File: src/rtl/wb_master_bridge.sv
// Wishbone B4 classic master: valid/ready command stream in, one bus cycle per command, valid/ready response out.
// Define WB_MASTER_RMW_EN to build the read-modify-write path (one CYC spanning read, GAP, write).
module wb_master_bridge #(
    parameter int ADDR_WIDTH     = 16,
    parameter int DATA_WIDTH     = 32,
    parameter int GRANULE        = 8,
    parameter int TIMEOUT_CYCLES = 64,
    localparam int SEL_WIDTH     = DATA_WIDTH / GRANULE
) (
    input  logic                  clk_i,
    input  logic                  rst_n_i,
    input  logic                  cmd_valid_i,
    output logic                  cmd_ready_o,
    input  logic                  cmd_we_i,
    input  logic                  cmd_rmw_i,
    input  logic [ADDR_WIDTH-1:0] cmd_adr_i,
    input  logic [DATA_WIDTH-1:0] cmd_dat_i,
    input  logic [SEL_WIDTH-1:0]  cmd_sel_i,
    output logic                  rsp_valid_o,
    input  logic                  rsp_ready_i,
    output logic [DATA_WIDTH-1:0] rsp_dat_o,
    output logic                  rsp_err_o,
    output logic                  rsp_timeout_o,
    output logic [ADDR_WIDTH-1:0] adr_o,
    output logic [DATA_WIDTH-1:0] dat_o,
    output logic [SEL_WIDTH-1:0]  sel_o,
    output logic                  we_o,
    output logic                  stb_o,
    output logic                  cyc_o,
    input  logic [DATA_WIDTH-1:0] dat_i,
    input  logic                  ack_i,
    input  logic                  err_i
);

    localparam int TW = (TIMEOUT_CYCLES > 1) ? $clog2(TIMEOUT_CYCLES + 1) : 1;
    localparam logic [TW-1:0] TMO_LAST = TW'((TIMEOUT_CYCLES > 0) ? TIMEOUT_CYCLES - 1 : 0);

`ifdef WB_MASTER_RMW_EN
    typedef enum logic [1:0] {IDLE, PHASE, GAP, RESP} state_t;
`else
    typedef enum logic [1:0] {IDLE, PHASE, RESP} state_t;
`endif

    function automatic logic [DATA_WIDTH-1:0] lane_mask(input logic [SEL_WIDTH-1:0] sel);
        logic [DATA_WIDTH-1:0] m;
        m = '0;
        for (int i = 0; i < SEL_WIDTH; i++) begin
            m[i*GRANULE +: GRANULE] = {GRANULE{sel[i]}};
        end
        return m;
    endfunction

    state_t                state_q, state_d;
    logic [ADDR_WIDTH-1:0] adr_q, adr_d;
    logic [DATA_WIDTH-1:0] dat_q, dat_d;
    logic [SEL_WIDTH-1:0]  sel_q, sel_d;
    logic                  we_q, we_d;
    logic                  stb_q, stb_d;
    logic                  cyc_q, cyc_d;
    logic                  rsp_valid_q, rsp_valid_d;
    logic [DATA_WIDTH-1:0] rsp_dat_q, rsp_dat_d;
    logic                  rsp_err_q, rsp_err_d;
    logic                  rsp_to_q, rsp_to_d;
    logic [TW-1:0]         tmo_q, tmo_d;
`ifdef WB_MASTER_RMW_EN
    logic                  rmw_q, rmw_d;
    logic                  rd_phase_q, rd_phase_d;
    logic [DATA_WIDTH-1:0] wdat_q, wdat_d;
    logic [SEL_WIDTH-1:0]  wsel_q, wsel_d;
`else
    logic                  unused_rmw;
    assign unused_rmw = cmd_rmw_i;
`endif

    always_comb begin
        state_d     = state_q;
        adr_d       = adr_q;
        dat_d       = dat_q;
        sel_d       = sel_q;
        we_d        = we_q;
        stb_d       = stb_q;
        cyc_d       = cyc_q;
        rsp_valid_d = rsp_valid_q;
        rsp_dat_d   = rsp_dat_q;
        rsp_err_d   = rsp_err_q;
        rsp_to_d    = rsp_to_q;
        tmo_d       = tmo_q;
`ifdef WB_MASTER_RMW_EN
        rmw_d       = rmw_q;
        rd_phase_d  = rd_phase_q;
        wdat_d      = wdat_q;
        wsel_d      = wsel_q;
`endif
        case (state_q)
            IDLE: begin
                if (cmd_valid_i) begin
                    adr_d   = cmd_adr_i;
                    dat_d   = cmd_dat_i;
                    sel_d   = cmd_sel_i;
                    we_d    = cmd_we_i;
                    stb_d   = 1'b1;
                    cyc_d   = 1'b1;
                    tmo_d   = '0;
                    state_d = PHASE;
`ifdef WB_MASTER_RMW_EN
                    rmw_d      = cmd_rmw_i;
                    rd_phase_d = cmd_rmw_i;
                    wdat_d     = cmd_dat_i;
                    wsel_d     = cmd_sel_i;
                    if (cmd_rmw_i) begin
                        we_d  = 1'b0;
                        sel_d = '1;
                    end
`endif
                end
            end
            PHASE: begin
                if (err_i) begin
                    stb_d       = 1'b0;
                    cyc_d       = 1'b0;
                    rsp_valid_d = 1'b1;
                    rsp_dat_d   = '0;
                    rsp_err_d   = 1'b1;
                    rsp_to_d    = 1'b0;
                    state_d     = RESP;
                end else if (ack_i) begin
                    stb_d       = 1'b0;
                    cyc_d       = 1'b0;
                    rsp_valid_d = 1'b1;
                    rsp_dat_d   = we_q ? '0 : (dat_i & lane_mask(sel_q));
                    rsp_err_d   = 1'b0;
                    rsp_to_d    = 1'b0;
                    state_d     = RESP;
`ifdef WB_MASTER_RMW_EN
                    // The RMW write phase reports the old word captured by its read phase.
                    if (rmw_q && we_q) begin
                        rsp_dat_d = rsp_dat_q;
                    end
                    if (rd_phase_q) begin
                        cyc_d       = 1'b1;
                        rsp_valid_d = 1'b0;
                        rd_phase_d  = 1'b0;
                        we_d        = 1'b1;
                        sel_d       = '1;
                        dat_d       = (dat_i & ~lane_mask(wsel_q)) | (wdat_q & lane_mask(wsel_q));
                        state_d     = GAP;
                    end
`endif
                end else if (TIMEOUT_CYCLES != 0 && tmo_q == TMO_LAST) begin
                    stb_d       = 1'b0;
                    cyc_d       = 1'b0;
                    rsp_valid_d = 1'b1;
                    rsp_dat_d   = '0;
                    rsp_err_d   = 1'b1;
                    rsp_to_d    = 1'b1;
                    state_d     = RESP;
                end else begin
                    tmo_d = tmo_q + 1'b1;
                end
            end
`ifdef WB_MASTER_RMW_EN
            GAP: begin
                stb_d   = 1'b1;
                tmo_d   = '0;
                state_d = PHASE;
            end
`endif
            RESP: begin
                if (rsp_ready_i) begin
                    rsp_valid_d = 1'b0;
                    state_d     = IDLE;
                end
            end
            default: state_d = IDLE;
        endcase
    end

    always_ff @(posedge clk_i or negedge rst_n_i) begin
        if (!rst_n_i) begin
            state_q     <= IDLE;
            adr_q       <= '0;
            dat_q       <= '0;
            sel_q       <= '0;
            we_q        <= 1'b0;
            stb_q       <= 1'b0;
            cyc_q       <= 1'b0;
            rsp_valid_q <= 1'b0;
            rsp_dat_q   <= '0;
            rsp_err_q   <= 1'b0;
            rsp_to_q    <= 1'b0;
            tmo_q       <= '0;
`ifdef WB_MASTER_RMW_EN
            rmw_q       <= 1'b0;
            rd_phase_q  <= 1'b0;
            wdat_q      <= '0;
            wsel_q      <= '0;
`endif
        end else begin
            state_q     <= state_d;
            adr_q       <= adr_d;
            dat_q       <= dat_d;
            sel_q       <= sel_d;
            we_q        <= we_d;
            stb_q       <= stb_d;
            cyc_q       <= cyc_d;
            rsp_valid_q <= rsp_valid_d;
            rsp_dat_q   <= rsp_dat_d;
            rsp_err_q   <= rsp_err_d;
            rsp_to_q    <= rsp_to_d;
            tmo_q       <= tmo_d;
`ifdef WB_MASTER_RMW_EN
            rmw_q       <= rmw_d;
            rd_phase_q  <= rd_phase_d;
            wdat_q      <= wdat_d;
            wsel_q      <= wsel_d;
`endif
        end
    end

    assign cmd_ready_o   = (state_q == IDLE);
    assign rsp_valid_o   = rsp_valid_q;
    assign rsp_dat_o     = rsp_dat_q;
    assign rsp_err_o     = rsp_err_q;
    assign rsp_timeout_o = rsp_to_q;
    assign adr_o         = adr_q;
    assign dat_o         = dat_q;
    assign sel_o         = sel_q;
    assign we_o          = we_q;
    assign stb_o         = stb_q;
    assign cyc_o         = cyc_q;

endmodule

File: config.mk
export PLATFORM = asap7
export DESIGN_NAME = wb_master_bridge
export DESIGN_NICKNAME = d
export VERILOG_FILES = /design/src/rtl/wb_master_bridge.sv
export SDC_FILE = /design/constraint.sdc
export NUM_CORES = 1
export LEC_CHECK = 0
export BUFFER_PORTS_ARGS = -buffer_cell BUFx4_ASAP7_75t_R
export CORE_MARGIN = 1
export CORE_UTILIZATION = 52
export CORNER = TC
export CTS_BUF_LIST = BUFx4_ASAP7_75t_R BUFx8_ASAP7_75t_R BUFx16f_ASAP7_75t_R
export DETAILED_ROUTE_END_ITERATION = 10
export HOLD_SLACK_MARGIN = 12.0
export PLACE_DENSITY = 0.82
export SLEW_MARGIN = 20
export SYNTH_ARGS = -nofsm -noshare
export SYNTH_HDL_FRONTEND = slang
export SYNTH_SLANG_ARGS = --single-unit
File: constraint.sdc
# times in ps, capacitances in fF
create_clock -name clk_i -period 370 [get_ports clk_i]
set_clock_uncertainty 15 [all_clocks]
set_input_delay 74 -clock clk_i [delete_from_list [all_inputs] [get_ports clk_i]]
set_output_delay 74 -clock clk_i [all_outputs]
set_load 2 [all_outputs]
; ---- After elaboration in Yosys (flattened, before gate mapping)
; Cells that the tools add are included.
[totals]
regBits = 98
output_inout_bits = 91
[classes]
addsub = 1
n_eq_ne = 9
muxes = 28
n_bitwise = 1
n_reduce_logical = 10
[ops]
columns = op, count
row1 = $mux W32, 4
row2 = $and A32 B32 Y32, 1
row3 = $mux W7, 4
row4 = $pmux W7 S2, 1
row5 = $mux W1, 11
row6 = $mux W2, 5
row7 = $ne A2 B2 Y1 const B, 5
row8 = $reduce_and A3 Y1, 3
row9 = $add A7 B1 Y7 const B, 1
row10 = $eq A7 B6 Y1 const B, 1
row11 = $pmux W2 S3, 1
row12 = $reduce_and A5 Y1, 1
row13 = $ne A4 B4 Y1 const B, 1
row14 = $pmux W1 S2, 2
row15 = $reduce_and A2 Y1, 2
row16 = $reduce_bool A2 Y1, 2
row17 = $reduce_bool A3 Y1, 1
row18 = $eq A2 B1 Y1 const B, 1
row19 = $eq A2 B2 Y1 const B, 1
row20 = $logic_not A2 Y1, 1

; ---- Depth between registers and ports, before layout
; Gate-level depths: netlist of the first run.
[depth]
depth_word = 5
ltp_mapped = 6
mapped_depth_nobuf = 4

; ---- Least setup slack after synthesis of the first run
; OpenSTA, ideal clock, no wires.
[synth_path]
path_type = reg-to-reg
startpoint = register tmo_q[0]
endpoint = register rsp_dat_q[22] (netlist: rsp_dat_o[22])
setup_ps = 26.5
arrival_time_ps = 241.7
t_required_ps = 328.5
setup_slack_ps = 86.7
stages_incl_launch_ff = 7
path_buffers = 2
path_cell_list = DFFASRHQNx1 > OR5x1 > OA31x2 > OR2x2 > BUFx6f > BUFx12f > AOI21x1
[synth_via]
elab_chain_len = 3
[synth_rtl]
columns = element, line_no
row1 = "start, declared", 64  ; logic [TW-1:0] tmo_q, tmo_d;
row2 = "start signal, assigned", 210  ; tmo_q <= tmo_d;
row3 = $eq A7 B6 Y1, 149  ; end else if (TIMEOUT_CYCLES != 0 && tmo_q == TMO_LAST) begin
row4 = $reduce_bool A3 Y1 (no line), -
row5 = $reduce_and A2 Y1 (no line), -
row6 = "end signal, assigned", 207  ; rsp_dat_q <= rsp_dat_d;
row7 = "end, declared", 61  ; logic [DATA_WIDTH-1:0] rsp_dat_q, rsp_dat_d;
; Every way passes these cells.
; A chain may end at the register's enable or synchronous reset.

; ---- Worst setup path after layout of the first run
[layout_path]
startpoint = register tmo_q[0]
endpoint = register tmo_q[3]
[layout_via]
elab_chain_len = 5
elab_cells_between_ends = 8
cone_classes = add/sub (1) / eq/ne (2) / mux (4) / reduce/logical (1)
[layout_rtl]
columns = element, line_no
row1 = $add A7 B1 Y7, 158  ; tmo_d = tmo_q + 1'b1;
row2 = $mux W7, 149
row3 = $mux W7, 126  ; end else if (ack_i) begin
row4 = $mux W7, 118  ; if (err_i) begin
row5 = $pmux W7 S2, 94  ; case (state_q)
; Parallel ways exist; a longest one is shown, timed or not. The select of a mux whose other input is x is not followed.

==> flow_summary.json, run 1 <==
{
  "run_status": "finished clean",
  "clkTransAtPathRegs_ps": 28,
  "final_util": 0.7570,
  "grt_usage": 0.09838,
  "antenna_cells_inserted": 0,
  "power.leakage_nw": 62.90,
  "combinational_family_with_the_most_area_after_synthesis": "compound AO/OA/AOI/OAI gates",
  "io_buffers": 181,
  "syn_area_per_cell_um2": 0.1527,
  "initial_utilization": 0.5399,
  "wl_per_cell_um": 1.779,
  "timing.max_cap.violations": 0,
  "final-hold-violation-count": 0,
  "core_area_um2": 125.5,
  "worst-endpoint-arrival_ps": 353,
  "first_global_vias": 4623,
  "register_to_register_path_depth": 5,
  "fin_crit_sh": 0.8651,
  "critPathKind": "flip-flop to flip-flop",
  "setup_violations": 0,
  "ys_types": 24,
  "post_route_cells_drive_above_1_share": 0.3311,
  "synth_compound_area_frac": 0.2355,
  "grt_first_pass_wirelength_um": 2267,
  "post_drt_via_cell_ratio": 6.011,
  "critical_path_required_ps": 403,
  "cts_post_setup_buffers_inserted": 0,
  "finalNetCount": 836,
  "grt_max_degree": 78,
  "clock_sink_count": 98,
  "path_max_fanout": 38,
  "worst_slack_ps": 49.91,
  "netlist_top_cells_area": "DFFASRHQNx1_ASAP7_75t_R (55%), AOI211x1_ASAP7_75t_R (8.3%), NOR2x1_ASAP7_75t_R (7.2%)",
  "synth_area_leader_cell": "DFFASRHQNx1_ASAP7_75t_R",
  "r2r_setup_slack_ps": 50,
  "worst_skew_pair.late_latency_ps": 65,
  "worst_hold_end": "dat_o[26]",
  "std_cell_rows": 41,
  "rsz_0062_raised_after_global_routing": "no",
  "seq_area_frac_synth": 0.5481,
  "hp-start": "cmd_dat_i[26]",
  "post-synth-top-area-fraction": 0.5481,
  "transition_time_at_the_pin_with_the_least_slew_margin_ps": 174.2,
  "hold_path_depth": 2,
  "dr.first_iter.drc_count": 131,
  "rr_startpoint": "tmo_q[0]",
  "antenna_left": 0,
  "ctsHtreeMaxLevel": 3,
  "m4_length_um": 244,
  "vias": 4995,
  "report.final.slew_viol_count": 0,
  "synth-adder-area-share": 0,
  "wirelength_m2_um": 499,
  "ys_seq_elements": 98,
  "max-clock-path-buffers": 2,
  "post-dp-hpwl_um": 1115,
  "drc_errors": 0,
  "dr.pass1.iters": 4,
  "number_of_buffers_created_by_cts": 9,
  "die_w_um": 13.42,
  "areaGrowthSynthToFinish_pct": 40.20,
  "tns_ps": 0,
  "synth_simple_gate_area_frac": 0.1078,
  "synth_cells": 444,
  "start_kind": "flip-flop",
  "peakVddDrop_mv": 6.306,
  "holdWs_ps": 16.90,
  "period_minus_slack_ps": 320.1,
  "root_buffer": "BUFx4_ASAP7_75t_R",
  "drt_wl_total_um": 1478,
  "syn_area_um2": 67.78,
  "fp.dieArea_um2": 180.0,
  "detailedPlace.worstSlack_ps": 49.89,
  "p_per_area_mw_per_mm2": 17150,
  "rr_endpoint": "tmo_q[3]",
  "die-height_um": 13.42,
  "hold_class": "primary input to flip-flop",
  "grt.overflow.total": 0,
  "endpoint_kind": "flip-flop",
  "synth_warnings": 1,
  "m3_routed_wl_um": 661,
  "max_clock_freq_mhz": 3124,
  "synth_xor_area_frac": 0,
  "gp_congestion": 0.5693,
  "p_total_w": 0.001630,
  "i_o_pin_total": 183,
  "max_slew_margin": 0.4556,
  "cts_tree": "built"
}
==> routing by layer <==
metal  global-route usage  share of wire
M4                0.07098           0.17
M5                0.03568          0.049
M3                 0.1730           0.45
M7                      0              0
M6                      0              0
M2                 0.2141           0.34
==> repair_timing <==
action / 4_1_cts / 5_1_grt
endpoints found under the hold margin: 0 / 32
gates resized for setup: 0 / 0
hold buffers: 0 / 32
setup endpoints to repair: 0 / 0
==> per-stage QoR <==
stage / std cells / cell area (um^2)
floorplan: 541 / 72.03
global placement: 783 / 91.02
detailed placement: 783 / 91.02
CTS: 799 / 92.70
global route: 831 / 95.03
finish: 831 / 95.03
==> placed cells by master (no fill, tap or decap), types with 2 or more instances in the layout <==
master / instances
BUFx6f_ASAP7_75t_R: 5
AO221x1_ASAP7_75t_R: 4
INVx1_ASAP7_75t_R: 102
DFFASRHQNx1_ASAP7_75t_R: 98
OR2x2_ASAP7_75t_R: 2
AO21x1_ASAP7_75t_R: 55
BUFx4_ASAP7_75t_R: 191
AND2x2_ASAP7_75t_R: 4
TIEHIx1_ASAP7_75t_R: 98
NAND2x1_ASAP7_75t_R: 2
INVx3_ASAP7_75t_R: 2
BUFx8_ASAP7_75t_R: 2
BUFx2_ASAP7_75t_R: 32
BUFx3_ASAP7_75t_R: 3
AOI21x1_ASAP7_75t_R: 35
AND4x1_ASAP7_75t_R: 7
AND3x1_ASAP7_75t_R: 8
OR3x1_ASAP7_75t_R: 2
NOR2x1_ASAP7_75t_R: 56
AOI211x1_ASAP7_75t_R: 32
OA21x2_ASAP7_75t_R: 2
==> registers in the layout, indices dropped and copies added (netlist names), 2 cells and up <==
name / flops
state_q: 2
adr_o: 16
sel_o: 4
dat_o: 32
tmo_q: 7
rsp_dat_o: 32
==> worst max path at each step <==
stage | slack (ps) | cells after the start | startpoint | end
2_1_floorplan | 87 | 6 | tmo_q[0] | rsp_dat_o[22]
3_3_place_gp | 55 | 5 | tmo_q[1] | tmo_q[3]
3_5_place_dp | 50 | 5 | tmo_q[0] | tmo_q[2]
4_1_cts | 47 | 5 | tmo_q[3] | tmo_q[4]
5_1_grt | 38 | 5 | tmo_q[0] | tmo_q[3]
6_report | 50 | 5 | tmo_q[0] | tmo_q[3]
==> critical path, stage by stage, from the launching register on <==
cell and delay [ps]:
DFFASRHQNx1_ASAP7_75t_R 80, OR5x1_ASAP7_75t_R 60, OA31x2_ASAP7_75t_R 33, BUFx6f_ASAP7_75t_R 33, AOI21x1_ASAP7_75t_R 41, AO221x1_ASAP7_75t_R 38
==> synthesized netlist by cell type <==
| master | n |
|---|---|
| OA211x2_ASAP7_75t_R | 1 |
| OR2x2_ASAP7_75t_R | 2 |
| DFFASRHQNx1_ASAP7_75t_R | 98 |
| BUFx12f_ASAP7_75t_R | 3 |
| OR5x1_ASAP7_75t_R | 1 |
| AND3x1_ASAP7_75t_R | 8 |
| OA31x2_ASAP7_75t_R | 1 |
| BUFx6f_ASAP7_75t_R | 2 |
| AO221x1_ASAP7_75t_R | 4 |
| AO211x2_ASAP7_75t_R | 1 |
| OR3x1_ASAP7_75t_R | 2 |
| AO21x1_ASAP7_75t_R | 55 |
| AOI21x1_ASAP7_75t_R | 35 |
| INVx1_ASAP7_75t_R | 102 |
| AOI211x1_ASAP7_75t_R | 32 |
| AND2x2_ASAP7_75t_R | 4 |
| OA21x2_ASAP7_75t_R | 2 |
| OAI21x1_ASAP7_75t_R | 1 |
| AND4x1_ASAP7_75t_R | 7 |
| BUFx2_ASAP7_75t_R | 22 |
| TIEHIx1_ASAP7_75t_R | 1 |
| BUFx3_ASAP7_75t_R | 2 |
| NAND2x1_ASAP7_75t_R | 2 |
| NOR2x1_ASAP7_75t_R | 56 |
==> cells by family after synthesis <==
kind of cell,Yosys count
flip-flops,98
buffers and inverters,131
AO/OA/AOI/OAI,132
other,1
AND/OR/NAND/NOR,82
==> power by group <==
group | switching [W] | leakage, nW | internal, W | total [W]
sequential | 0.000121 | 16.8 | 0.000519 | 0.000640
clock | 0.000102 | 2.00 | 0.0000713 | 0.000173
combinational | 0.000396 | 44.1 | 0.000421 | 0.000816
==> cell type report <==
type                       instances  area, um^2
sequential                        98       37.15
fill                             580       30.50
multi-input combinational        214       23.27
timing repair buffer             221       21.80
inverter                         102       4.461
tie                               98       4.287
tap                               82       2.391
clock buffer                      12       1.371
clock inverter                     4      0.3062
No activity file was read; power rests on OpenSTA's default activity.
==> inputs of run 2 (changes only) <==
--- a/config.mk
+++ b/config.mk
@@ -5,14 +5,14 @@
 export SDC_FILE = /design/constraint.sdc
 export NUM_CORES = 1
 export LEC_CHECK = 0
-export BUFFER_PORTS_ARGS = -buffer_cell BUFx4_ASAP7_75t_R
 export CORE_MARGIN = 1
-export CORE_UTILIZATION = 52
+export CORE_UTILIZATION = 60
 export CORNER = TC
 export CTS_BUF_LIST = BUFx4_ASAP7_75t_R BUFx8_ASAP7_75t_R BUFx16f_ASAP7_75t_R
 export DETAILED_ROUTE_END_ITERATION = 10
+export DONT_BUFFER_PORTS = 1
 export HOLD_SLACK_MARGIN = 12.0
-export PLACE_DENSITY = 0.82
+export PLACE_DENSITY = 0.78
 export SLEW_MARGIN = 20
 export SYNTH_ARGS = -nofsm -noshare
 export SYNTH_HDL_FRONTEND = slang
==> flow_summary.json, run 2 (synthesis gave the netlist of run 1 again) <==
{
  "grt_first_pass_wirelength_um": 2295,
  "gp_congestion": 0.5862,
  "clkTransAtPathRegs_ps": 29,
  "post-dp-hpwl_um": 936.9,
  "start_kind": "flip-flop",
  "hold_class": "primary input to flip-flop",
  "clock_sink_count": 98,
  "power.leakage_nw": 50.40,
  "setup_violations": 0,
  "crit_chain": "OR5x1 -> OA31x2 -> BUFx6f -> AOI21x1 -> AO221x1",
  "antenna_left": 0,
  "seq_area_um2": 37.15,
  "antenna_cells_inserted": 0,
  "max-clock-path-buffers": 2,
  "worst-endpoint-arrival_ps": 359,
  "dr.first_iter.drc_count": 215,
  "critPathKind": "flip-flop to flip-flop",
  "endpoint_kind": "flip-flop",
  "fin_crit_sh": 0.8789,
  "dr.pass1.iters": 3,
  "std_cell_rows": 39,
  "max_slew_margin": 0.3734,
  "p_per_area_mw_per_mm2": 17310,
  "report.final.slew_viol_count": 0,
  "final-hold-violation-count": 0,
  "critical_path_required_ps": 404,
  "max_clock_freq_mhz": 3075,
  "finalNonFillerCells": 781,
  "ctsHtreeMaxLevel": 3,
  "core_area_um2": 111.5,
  "grt.overflow.total": 0,
  "grt_usage": 0.1095,
  "tns_ps": 0,
  "cp_slowest_stage_delay_ps": 80,
  "root_buffer": "BUFx4_ASAP7_75t_R",
  "register_to_register_path_depth": 5,
  "worst_slack_ps": 44.82,
  "cts_tree": "built",
  "transition_time_at_the_pin_with_the_least_slew_margin_ps": 200.5,
  "wl_per_cell_um": 1.919,
  "fp.dieArea_um2": 159.5,
  "period_minus_slack_ps": 325.2,
  "hold_path_depth": 3,
  "drc_errors": 0,
  "path_max_fanout": 38,
  "detailedPlace.worstSlack_ps": 48.71,
  "number_of_buffers_created_by_cts": 9,
  "filler_cell_count": 451,
  "most-common-layout-cells": "BUFx2_ASAP7_75t_R (168), INVx1_ASAP7_75t_R (102), DFFASRHQNx1_ASAP7_75t_R (98), TIEHIx1_ASAP7_75t_R (98), NOR2x1_ASAP7_75t_R (56)",
  "drt_wl_total_um": 1499,
  "rsz_0062_raised_after_global_routing": "no",
  "p_total_w": 0.001495,
  "crit_path_top_delay_cell": "DFFASRHQNx1_ASAP7_75t_R",
  "vias": 5012,
  "multi_input_area_um2": 23.27,
  "run_status": "finished clean",
  "post-place-cells": 596,
  "worst_skew_pair.late_latency_ps": 67,
  "finalNetCount": 790,
  "post_drt_via_cell_ratio": 6.417,
  "initial_utilization": 0.6082,
  "peakVddDrop_mv": 8.862,
  "die-height_um": 12.63,
  "i_o_pin_total": 183,
  "io_buffers": 0,
  "post_route_cells_drive_above_1_share": 0.2873,
  "first_global_vias": 4634,
  "timing.max_cap.violations": 0,
  "areaGrowthSynthToFinish_pct": 27.36,
  "final_common_cell": "BUFx2_ASAP7_75t_R",
  "die_w_um": 12.63,
  "grt_max_degree": 99
}
[run 2: cell types whose count changed in the layout (fill, tap and decap cells not counted), sizes merged]
cell | previous run | this run
CKINVDC | 0 | 1
INV | 106 | 108
BUF | 233 | 184
[run 2: area by class of cell]
cell class / instances / share of cell area
tie: 98 / 0.04965
multi-input combinational: 214 / 0.2695
tap: 78 / 0.02635
clock buffer: 9 / 0.01064
inverter: 102 / 0.05168
sequential: 98 / 0.4303
clock inverter: 7 / 0.009796
timing repair buffer: 175 / 0.1520
[run 2: worst max-delay path: cells and delay by family (launching register included)]
family | cells | cell delay (ps)
AOI/OAI and AO/OA | 3 | 113
DFF | 1 | 80
and+or+nand+nor | 1 | 60
buffers and inverters | 1 | 36
[run 2: what timing repair did]
| item | 4_1_cts | 5_1_grt |
|---|---|---|
| setup buffers | 0 | 0 |
| hold endpoints to repair | 187 | 33 |
| hold buffers | 123 | 46 |
[run 2: final timing paths]
check	startpoint	to	slack (ps)
max	tmo_q[0]	tmo_q[1]	45
min	dat_i[24]	rsp_dat_o[24]	14
max reg2reg	tmo_q[0]	tmo_q[1]	45
min reg2reg	rsp_dat_o[25]	rsp_dat_o[25]	41
max in group asynchronous	rst_n_i	state_q[1]	249
min in group asynchronous	rst_n_i	rsp_dat_o[10]	18
[run 2: per-layer routing]
| layer | routed length (um) | global-route usage | vias to the layer above |
|---|---|---|---|
| M1 | - | - | 1815 |
| M2 | 477 | 0.2411 | 2633 |
| M3 | 744 | 0.2092 | 462 |
| M4 | 210 | 0.05353 | 102 |
| M5 | 67 | 0.04052 | 0 |
| M6 | 0 | 0 | 0 |
| M7 | 0 | 0 | - |
[run 2: through the flow]
step,hold WS (ps),utilization,instance area [um^2]
after CTS,-4.757,0.7445,82.97
after detailed placement,39.52,0.6473,72.14
after global routing,11.51,0.7746,86.33
final,14.46,0.7746,86.33
after floorplan,37.84,-,72.03
after global placement,39.53,0.6473,72.14
[run 2: report_power, final]
part | switching, W | internal, W
combinational | 0.000394 | 0.000290
clock | 0.000113 | 0.0000541
sequential | 0.000124 | 0.000519
total | 0.000631 | 0.000864
==> inputs of run 3 (changes only) <==
==> constraint.sdc (replaced) <==
# times in ps, capacitances in fF
create_clock -name clk_i -period 330 [get_ports clk_i]
set_clock_uncertainty 15 [all_clocks]
set_input_delay 66 -clock clk_i [delete_from_list [all_inputs] [get_ports clk_i]]
set_output_delay 66 -clock clk_i [all_outputs]
set_load 2 [all_outputs]
==> flow_summary.json, run 3 (synthesis gave the netlist of run 1 again) <==
{
  "start_kind": "flip-flop",
  "clock_sink_count": 98,
  "finalNonFillerCells": 794,
  "antenna_left": 0,
  "wl_per_cell_um": 1.902,
  "max-clock-path-buffers": 2,
  "postCtsHoldBufs": 124,
  "final_common_cell": "BUFx2_ASAP7_75t_R",
  "gp_congestion": 0.5862,
  "beginning_of_the_critical_path": "tmo_q[1]",
  "critPathKind": "flip-flop to flip-flop",
  "std_cell_rows": 39,
  "post-dp-hpwl_um": 972.8,
  "post_drt_via_cell_ratio": 6.403,
  "final_area_um2": 87.29,
  "hold_class": "primary input to flip-flop",
  "ctsHtreeMaxLevel": 3,
  "rr_startpoint": "tmo_q[1]",
  "max_clock_freq_mhz": 3095,
  "first_global_vias": 4723,
  "path_max_fanout": 32,
  "grt_max_degree": 99,
  "antenna_cells_inserted": 0,
  "critical_path_required_ps": 363,
  "detailedPlace.worstSlack_ps": 24.75,
  "die_w_um": 12.63,
  "worst-endpoint-arrival_ps": 357,
  "endpoint_kind": "flip-flop",
  "final-hold-violation-count": 0,
  "drc_errors": 0,
  "vias": 5084,
  "crit_chain": "OR5x1 -> OA31x2 -> BUFx3 -> AOI211x1 -> AOI21x1 -> BUFx2",
  "grt_first_pass_wirelength_um": 2289,
  "max_slew_margin": 0.5087,
  "tns_ps": 0,
  "filler_cell_count": 488,
  "grt.overflow.total": 0,
  "root_buffer": "BUFx4_ASAP7_75t_R",
  "p_per_area_mw_per_mm2": 19430,
  "run_status": "finished clean",
  "holdWs_ps": 13.78,
  "worst_slack_ps": 6.865,
  "cts_post_setup_buffers_inserted": 0,
  "cp_slowest_stage_delay_ps": 74,
  "transition_time_at_the_pin_with_the_least_slew_margin_ps": 157.2,
  "crit_path_top_delay_cell": "DFFASRHQNx1_ASAP7_75t_R",
  "setup_violations": 0,
  "place_area_um2": 72.73,
  "drt_wl_total_um": 1510,
  "dr.pass1.iters": 4,
  "power.leakage_nw": 52.08,
  "clkTransAtPathRegs_ps": 28,
  "post_route_cells_drive_above_1_share": 0.3003,
  "worst_skew_pair.late_latency_ps": 65,
  "peakVddDrop_mv": 9.657,
  "core_area_um2": 111.5,
  "die-height_um": 12.63,
  "i_o_pin_total": 183,
  "timing.max_cap.violations": 0,
  "post-place-cells": 600,
  "fp.dieArea_um2": 159.5,
  "areaGrowthSynthToFinish_pct": 28.78,
  "io_buffers": 0,
  "initial_utilization": 0.6082,
  "fin_crit_sh": 0.9792,
  "report.final.slew_viol_count": 0,
  "cts_tree": "built",
  "dr.first_iter.drc_count": 157,
  "period_minus_slack_ps": 323.1,
  "finalNetCount": 803,
  "most-common-layout-cells": "BUFx2_ASAP7_75t_R (177), INVx1_ASAP7_75t_R (102), DFFASRHQNx1_ASAP7_75t_R (98), TIEHIx1_ASAP7_75t_R (98), NOR2x1_ASAP7_75t_R (56)",
  "hp-start": "ack_i",
  "number_of_buffers_created_by_cts": 9,
  "grt_usage": 0.1090
}
run 3: cell types whose count changed in the layout (fill, tap and decap cells not counted), sizes merged:
cell	previous run	this run
BUF	184	199
INV	108	107
CKINVDC	1	0
run 3: layer usage:
metal | wire, um | vias up | part of all wire | track usage
M1 | - | 1841 | - | -
M2 | 493 | 2680 | 0.33 | 0.2351
M3 | 757 | 462 | 0.50 | 0.2132
M4 | 190 | 101 | 0.13 | 0.04563
M5 | 69 | 0 | 0.046 | 0.04689
M6 | 0 | 0 | 0 | 0
M7 | 0 | - | 0 | 0
run 3: per-stage QoR:
stage | util | total power (W)
2_1_floorplan | - | 0.001284
3_3_place_gp | 0.6525 | 0.001323
3_5_place_dp | 0.6525 | 0.001338
4_1_cts | 0.7479 | 0.001651
5_1_grt | 0.7832 | 0.001760
6_report | 0.7832 | 0.001696
run 3: final timing paths:
| check | slack (ps) | cells after the start | end |
|---|---|---|---|
| max in group asynchronous | 224 | 3 | adr_o[9] |
| max | 7 | 6 | rsp_dat_o[9] |
| min | 14 | 3 | rsp_err_o |
| max reg2reg | 7 | 6 | rsp_dat_o[9] |
| min reg2reg | 42 | 1 | rsp_dat_o[30] |
| min in group asynchronous | 23 | 3 | rsp_dat_o[14] |
run 3: cell type report:
cell class	instances	area, um^2	share of cell area
flip-flops and latches	98	37.15	0.4256
tie cells	98	4.287	0.04911
repair buffers	188	14.36	0.1645
multi-input cells	214	23.27	0.2666
clock inverters	5	0.3645	0.004176
inverters	102	4.461	0.05111
well taps	78	2.274	0.02606
clock buffers	11	1.123	0.01286
run 3: report_power, final:
group	switching (W)	total (W)	internal [W]	leakage, nW
registers	0.000137	0.000720	0.000582	16.8
clock network	0.000114	0.000180	0.0000662	1.70
logic	0.000450	0.000796	0.000347	33.6
total	0.000700	0.00170	0.000995	52.1
run 3: critical path: cells and delay by family (launching register included):
family	cells	cell delay (ps)
AND/OR/NAND/NOR	1	40
flip-flops	1	74
AO/OA/AOI/OAI	3	89
buffers and inverters	2	79
